**config.mk**
```make
export PLATFORM = ihp-sg13g2
export DESIGN_NAME = fetch_unit
export DESIGN_NICKNAME = d
export VERILOG_FILES = /design/src/rtl/fetch_pkg.sv /design/src/rtl/sat_counter.sv /design/src/rtl/fetch_unit.sv
export SDC_FILE = /design/constraint.sdc
export NUM_CORES = 1
export LEC_CHECK = 0
export ABC_AREA = 0
export BUFFER_PORTS_ARGS = -buffer_cell sg13g2_buf_2
export CAP_MARGIN = 0
export CORE_UTILIZATION = 54
export CTS_CLUSTER_SIZE = 7
export DETAILED_ROUTE_END_ITERATION = 8
export GPL_TIMING_DRIVEN = 1
export PLACE_DENSITY = 0.82
export SYNTH_ARGS = -nofsm -noshare
export SYNTH_HDL_FRONTEND = slang
export SYNTH_HIERARCHICAL = 1
export SYNTH_SLANG_ARGS = --single-unit
```
**constraint.sdc**
```tcl
create_clock -name clk -period 2 [get_ports clk]
set_input_delay 0.2 -clock clk [delete_from_list [all_inputs] [get_ports clk]]
set_output_delay 0.2 -clock clk [all_outputs]
set_load 0.01 [all_outputs]
```
**src/rtl/fetch_pkg.sv**
```systemverilog
// Shared types and defaults for the instruction fetch stage.
package fetch_pkg;

  typedef enum logic [1:0] {
    IDLE  = 2'd0,
    PRIME = 2'd1,
    RUN   = 2'd2,
    HALT  = 2'd3
  } fetch_state_t;

  localparam logic [8:0] DEFAULT_HALT_INSTR = 9'h1FF;
  localparam int         DEFAULT_CNT_W      = 16;

endpackage

```
**src/rtl/sat_counter.sv**
```systemverilog
// Saturating up-counter with synchronous clear; sticks at all ones.
module sat_counter #(
  parameter int W = 16
) (
  input  logic         clk,
  input  logic         reset_n,
  input  logic         clr,
  input  logic         inc,
  output logic [W-1:0] count
);

  logic [W-1:0] count_q;
  logic [W-1:0] count_d;

  always_comb begin
    count_d = count_q;
    if (clr) begin
      count_d = '0;
    end else if (inc && (count_q != '1)) begin
      count_d = count_q + W'(1);
    end
  end

  always_ff @(posedge clk or negedge reset_n) begin
    if (!reset_n) begin
      count_q <= '0;
    end else begin
      count_q <= count_d;
    end
  end

  assign count = count_q;

endmodule

```
**src/rtl/fetch_unit.sv**
```systemverilog
// Instruction fetch: owns the PC, drives the synchronous ROM, applies
// redirects and stalls, detects halt and keeps performance counters.
module fetch_unit
  import fetch_pkg::*;
#(
  parameter int         PC_W       = 10,
  parameter logic [8:0] HALT_INSTR = DEFAULT_HALT_INSTR,
  parameter int         CNT_W      = DEFAULT_CNT_W
) (
  input  logic             clk,
  input  logic             reset_n,
  input  logic             start,
  input  logic             stall,
  input  logic             branch_taken,
  input  logic [PC_W-1:0]  branch_target,
  output logic [PC_W-1:0]  imem_addr,
  input  logic [8:0]       imem_rdata,
  output logic [8:0]       instr,
  output logic             instr_valid,
  output logic [PC_W-1:0]  pc,
  output logic             done,
  output logic             fault,
  output logic [CNT_W-1:0] cycle_count,
  output logic [CNT_W-1:0] instr_count
);

  fetch_state_t    state_q, state_d;
  logic [PC_W-1:0] pc_q, pc_d;
  logic            fault_q, fault_d;
  logic            valid_q, valid_d;
  logic            done_q, done_d;

  logic            run;
  logic            halt_hit;
  logic            overflow;
  logic            retire;
  logic            restart;
  logic            cycle_inc;
  logic [PC_W-1:0] next_pc;

  always_comb begin
    run      = (state_q == RUN);
    halt_hit = run && !stall && (imem_rdata == HALT_INSTR);
    retire   = run && !stall && !halt_hit;
    overflow = retire && !branch_taken && (pc_q == '1);
    restart  = start && ((state_q == IDLE) || (state_q == HALT));
    // The halt-detect cycle does no useful work, so it is left out of the cycle count.
    cycle_inc = (state_q == PRIME) || (run && !halt_hit);

    if (stall || halt_hit) begin
      next_pc = pc_q;
    end else if (branch_taken) begin
      next_pc = branch_target;
    end else begin
      next_pc = pc_q + PC_W'(1);
    end

    case (state_q)
      PRIME:   imem_addr = pc_q;
      RUN:     imem_addr = next_pc;
      HALT:    imem_addr = pc_q;
      default: imem_addr = '0;
    endcase
  end

  always_comb begin
    state_d = state_q;
    pc_d    = pc_q;
    fault_d = fault_q;
    case (state_q)
      IDLE, HALT: begin
        if (start) begin
          state_d = PRIME;
          pc_d    = '0;
          fault_d = 1'b0;
        end
      end
      PRIME: state_d = RUN;
      RUN: begin
        if (halt_hit) begin
          state_d = HALT;
        end else if (overflow) begin
          // PC is left on the faulting address rather than wrapping.
          state_d = HALT;
          fault_d = 1'b1;
        end else begin
          pc_d = next_pc;
        end
      end
      default: state_d = IDLE;
    endcase
    valid_d = (state_d == RUN);
    done_d  = (state_d == HALT);
  end

  always_ff @(posedge clk or negedge reset_n) begin
    if (!reset_n) begin
      state_q <= IDLE;
      pc_q    <= '0;
      fault_q <= 1'b0;
      valid_q <= 1'b0;
      done_q  <= 1'b0;
    end else begin
      state_q <= state_d;
      pc_q    <= pc_d;
      fault_q <= fault_d;
      valid_q <= valid_d;
      done_q  <= done_d;
    end
  end

  sat_counter #(.W(CNT_W)) u_cycle_cnt (
    .clk     (clk),
    .reset_n (reset_n),
    .clr     (restart),
    .inc     (cycle_inc),
    .count   (cycle_count)
  );

  sat_counter #(.W(CNT_W)) u_instr_cnt (
    .clk     (clk),
    .reset_n (reset_n),
    .clr     (restart),
    .inc     (retire),
    .count   (instr_count)
  );

  assign instr       = imem_rdata;
  assign instr_valid = valid_q;
  assign pc          = pc_q;
  assign done        = done_q;
  assign fault       = fault_q;

endmodule

```
==> flow_summary.json, run 1 <==
{
  "io_pins": 88,
  "metal2Wirelength_mm": 6.48,
  "r2r_setup_slack_ps": 220,
  "rsz0062_at_grt": "false",
  "ys_seq_elements": 47,
  "fin_crit_sh_pct": 92.5,
  "fmax_mhz": 541,
  "path_max_fanout": 8,
  "grt_pass1_vias": 3151,
  "port_buffers": 87,
  "postCtsSetupBuffers": 0,
  "drtIter0Drc": 281,
  "syn-num-nets": 401,
  "cpPeakStageDelay_ps": 280,
  "clock_latency_ps": 230,
  "gr-total-overflow": 0,
  "path_buf_inv": 2,
  "cp-start-kind": "register",
  "hold_viol_final": 0,
  "relSlewSlack_pct": 85.9,
  "holdBufCountCts": 0,
  "period_needed_ps": 1850,
  "drv_fanout": 0,
  "rr_worst_depth": 8,
  "cpMaxStageDelayCell": "dfrbpq_1",
  "htreeDepth": 3,
  "dp_hpwl_mm": 9.59,
  "core_um2": 9770,
  "core.rowCount": 26,
  "finalSetupViolCount": 0,
  "die_w_um": 135,
  "path_class": "reg -> out",
  "p_sw_share_pct": 30.3,
  "clockBufferDepth": 2,
  "finish.net_count": 504,
  "tapCellCount": 0,
  "peakVddDrop_v": 0.00829,
  "yosysTopAreaCellShare_pct": 42.8,
  "wire_per_inst_um": 25.1,
  "finalMaxSlewViolations": 0,
  "n_antenna_cell": 0,
  "dpl_cell_area_um2": 6210,
  "cts-resized-gates": 0,
  "layout.cells.non_filler": 479,
  "synth.cell_area_um2": 5390,
  "yosysWarnings": 5,
  "cp_cell_sequence": "and4_2 > buf_1 > nand3_1 > a221oi_1 > nand2b_1 > a22oi_1 > buf_2",
  "pwr-share-seq_pct": 56.2,
  "leakage_uw": 0.240,
  "wirelength_mm": 12.0,
  "totalPowerFinal_uw": 2930,
  "combPwrFrac_pct": 31.3,
  "whs_ps": 190,
  "synth_cells": 377,
  "p_per_area_nw_per_um2": 462,
  "metal4_length_um": 404,
  "ant_nets": 0,
  "post-route-cell-area_um2": 6350,
  "drcViolationCount": 0,
  "die-area_um2": 18200,
  "grt_pass1_wl_mm": 19.4,
  "worstSetupEndpointType": "output port",
  "cp.arrival_ps": 1650,
  "vias": 3093,
  "metal3WireLength_mm": 5.10,
  "cts_buffers": 9,
  "p_sw_uw": 890,
  "syn_to_final_growth_pct": 17.9,
  "max_slew.worst_pin.slew_ps": 353,
  "grtUsageTotal_pct": 9.29,
  "grt_max_degree": 9,
  "hold_path_class": "in -> async",
  "drive_gt1_share_pct": 21.9,
  "cts_tree": "built",
  "synth-main-ff-cell": "dfrbpq_1",
  "placedCellCount": 469,
  "internal_power_uw": 2040,
  "clk_pin_slew_ps": 50,
  "status": "finished clean",
  "drtPass1Iterations": 4,
  "worst_clock_skew_ps": 4.70,
  "gp_congestion": 0.503,
  "die_h_um": 135,
  "synth_area_per_cell_um2": 14.3,
  "pwr-share-clk_pct": 12.5,
  "fin_tns_setup_ps": 0,
  "synth_cell_types": 28,
  "synth_area_leaders": "dfrbpq_1, a21oi_1, nand3_1",
  "initial_utilization_pct": 55.1,
  "seq_area_frac_synth_pct": 42.8,
  "clock-sinks": 47,
  "antenna_found_initial": 0,
  "required_ps": 1800,
  "path_depth": 7,
  "cts-root-buf": "buf_4",
  "cap_violations": 0,
  "synth_top_area_cell": "dfrbpq_1",
  "vias_per_cell": 6.46,
  "critPathTopFamily": "simple AND/OR/NAND/NOR gates"
}
## stage by stage
stage	util [%]	worst slack, ps
2_1_floorplan	-	322
3_3_place_gp	63.6	351
3_5_place_dp	63.6	248
4_1_cts	65.0	150
5_1_grt	65.0	3.78
6_report	65.0	150
## kinds of logic after synthesis
logic type	count (synthesis)	share of synthesized area (%)
compound gates	89	16.3
buf+inv	50	5.93
flops	47	42.8
mux	3	1.01
simple gates	188	34.0
## Yosys cell counts (all sizes together), types with 10 or more instances
cell type / count
buf: 23
a21oi: 40
nand2b: 11
nand4: 10
dfrbpq: 47
nor3: 35
inv: 27
nor2: 17
nor2b: 15
nand2: 23
nand3: 34
o21ai: 29
and4: 12
## cell usage in the layout, fill, tap and decap left out, types with 8 or more instances in the layout
| cell | n |
|---|---|
| nor3_1 | 34 |
| nand3b_1 | 8 |
| a21oi_1 | 40 |
| buf_2 | 89 |
| buf_1 | 26 |
| a221oi_1 | 9 |
| and4_1 | 11 |
| inv_1 | 28 |
| a22oi_1 | 9 |
| buf_4 | 9 |
| nand3_1 | 34 |
| nor2_1 | 16 |
| nand4_1 | 10 |
| o21ai_1 | 29 |
| nor2b_1 | 14 |
| dfrbpq_1 | 47 |
| nand2_1 | 23 |
| nand2b_1 | 11 |
## flip-flops by register name, indices dropped and copies added, names as in the netlist
signal / flops
done: 1
fault: 1
instr_valid: 1
pc: 10
state_q: 2
u_cycle_cnt/count: 16
u_instr_cnt/count: 16
## power groups by stage
stage	Combinational (µW)	Clock (µW)	Sequential, µW
CTS	927	376	1650
detailed placement	920	0	1670
finish	918	366	1650
global placement	906	0	1660
global route	1030	411	1670
floorplan	504	0	1660
## cell type report
class,instances,area [µm²]
fillers,536,3420
multi-input cells,280,2770
flip-flops and latches,47,2300
repair buffers,115,996
inverters,27,147
clock buffers,9,131
clock inverters,1,5.44
## metal layers
metal / vias to the layer above / share of wire (%) / global-route usage [%]
Metal4: 3 / 3.4 / 0
Metal1: 1600 / - / -
Metal2: 1411 / 54 / 25.1
Metal3: 79 / 42 / 13.5
Metal5: - / 0.29 / 0
## worst paths after layout
| kind | from | endpoint |
|---|---|---|
| min | reset_n | u_cycle_cnt/count[9] |
| max reg2reg | state_q[1] | u_cycle_cnt/count[13] |
| max in group asynchronous | reset_n | pc[2] |
| min reg2reg | u_instr_cnt/count[11] | u_instr_cnt/count[11] |
| max | pc[1] | imem_addr[8] |
| min in group clk | start | done |
(Power assumes the default switching activity.)
==> run 2, diff against run 1 <==
==> constraint.sdc (replaced) <==
create_clock -name clk -period 2 [get_ports clk]
set_input_delay 0.2 -clock clk [delete_from_list [all_inputs] [get_ports clk]]
set_output_delay 0.2 -clock clk [all_outputs]
set_load 0.1 [all_outputs]
==> flow_summary.json, run 2 (synthesis results as in run 1) <==
{
  "vias": 3212,
  "dpl_cell_area_um2": 6230,
  "cts-resized-gates": 0,
  "clockBufferDepth": 2,
  "cp.arrival_ps": 1690,
  "antenna_found_initial": 0,
  "die_h_um": 135,
  "core_um2": 9770,
  "peakVddDrop_v": 0.00853,
  "cap_violations": 0,
  "status": "finished clean",
  "clk_pin_slew_ps": 50,
  "whs_ps": 198,
  "drcViolationCount": 0,
  "period_needed_ps": 1890,
  "cts_buffers": 9,
  "wirelength_mm": 12.3,
  "fin_crit_sh_pct": 94.6,
  "die_w_um": 135,
  "postCtsSetupBuffers": 0,
  "metal3WireLength_mm": 5.14,
  "vias_per_cell": 6.61,
  "post-route-util_pct": 65.7,
  "metal4_length_um": 580,
  "dp_hpwl_mm": 9.75,
  "grt_max_degree": 9,
  "post-route-cell-area_um2": 6410,
  "totalPowerFinal_uw": 3810,
  "metal2Wirelength_mm": 6.56,
  "core.rowCount": 26,
  "port_buffers": 87,
  "fmax_mhz": 528,
  "initial_utilization_pct": 55.1,
  "gp_congestion": 0.503,
  "worst_clock_skew_ps": 4.94,
  "gr-total-overflow": 0,
  "clock-sinks": 47,
  "drtIter0Drc": 278,
  "grt_pass1_wl_mm": 19.5,
  "die-area_um2": 18200,
  "drive_gt1_share_pct": 22.8,
  "grt_pass1_vias": 3102,
  "cts-root-buf": "buf_4",
  "htreeDepth": 3,
  "cp-start-kind": "register",
  "drv_fanout": 0,
  "p_per_area_nw_per_um2": 594,
  "rsz0062_at_grt": "false",
  "required_ps": 1800,
  "ant_nets": 0,
  "rr_worst_depth": 6,
  "final_common_cell": "buf_2",
  "cts_tree": "built",
  "clock_latency_ps": 230,
  "mostFrequentLayoutCells": "buf_2, a21oi_1, dfrbpq_1",
  "n_antenna_cell": 0,
  "finalMaxSlewViolations": 0,
  "io_pins": 88,
  "tapCellCount": 0,
  "hold_path_class": "in -> async",
  "finalSetupViolCount": 0,
  "path_max_fanout": 7,
  "syn_to_final_growth_pct": 19.1,
  "leakage_uw": 0.233,
  "drtPass1Iterations": 5,
  "path_class": "reg -> out",
  "worstSetupEndpointType": "output port",
  "wire_per_inst_um": 25.3,
  "relSlewSlack_pct": 84.6,
  "fin_tns_setup_ps": 0,
  "hold_viol_final": 0,
  "max_slew.worst_pin.slew_ps": 387,
  "grtUsageTotal_pct": 9.35,
  "holdBufCountCts": 0,
  "finish.net_count": 505
}
[run 2: changes by cell type in the layout (fill, tap and decap cells not counted)]
| cell | before | now |
|---|---|---|
| buf_1 | 26 | 34 |
| dfrbpq_1 | 47 | 39 |
| dfrbpq_2 | 0 | 8 |
| buf_2 | 89 | 87 |
| and4_1 | 11 | 12 |
| and4_2 | 1 | 0 |
| buf_4 | 9 | 10 |
[run 2: per-layer routing]
metal,vias up,GRT usage [%],part of all wire (%)
Metal5,-,0,0.049
Metal4,2,0.104,4.7
Metal1,1612,-,-
Metal3,124,14.0,42
Metal2,1474,24.6,53
[run 2: path summary, 6_finish.rpt]
| path | to | from | slack (ps) |
|---|---|---|---|
| setup / recovery | imem_addr[9] | state_q[1] | 110 |
| hold / removal | u_instr_cnt/count[9] | reset_n | 200 |
| setup reg to reg | u_instr_cnt/count[13] | state_q[1] | 260 |
| hold reg to reg | u_cycle_cnt/count[11] | u_cycle_cnt/count[11] | 300 |
| max in group asynchronous | done | reset_n | 1280 |
| min in group clk | done | start | 260 |
[run 2: report_power, final]
part	switching (µW)	internal, µW
combinational	1360	376
sequential	139	1520
clock	210	201
[run 2: final cells by class]
type                       instances  area [µm²]
timing repair buffer             116        1010
clock buffer                      15         174
clock inverter                     1        5.44
fill                             540        3350
inverter                          27         147
sequential                        47        2320
multi-input combinational        280        2760
[run 2: metrics by stage]
step	std cells	setup slack [ps]
after global routing	486	7.94
after global placement	470	352
after floorplan	377	39.7
after CTS	486	84.3
after detailed placement	470	281
final	486	107
[run 2: worst max-delay path: stages, from the launching register on]
cell,delay (ps)
dfrbpq_1,240
nand2b_1,230
nor4_2,320
nor2_2,170
and3_1,130
o21ai_1,120
buf_2,250
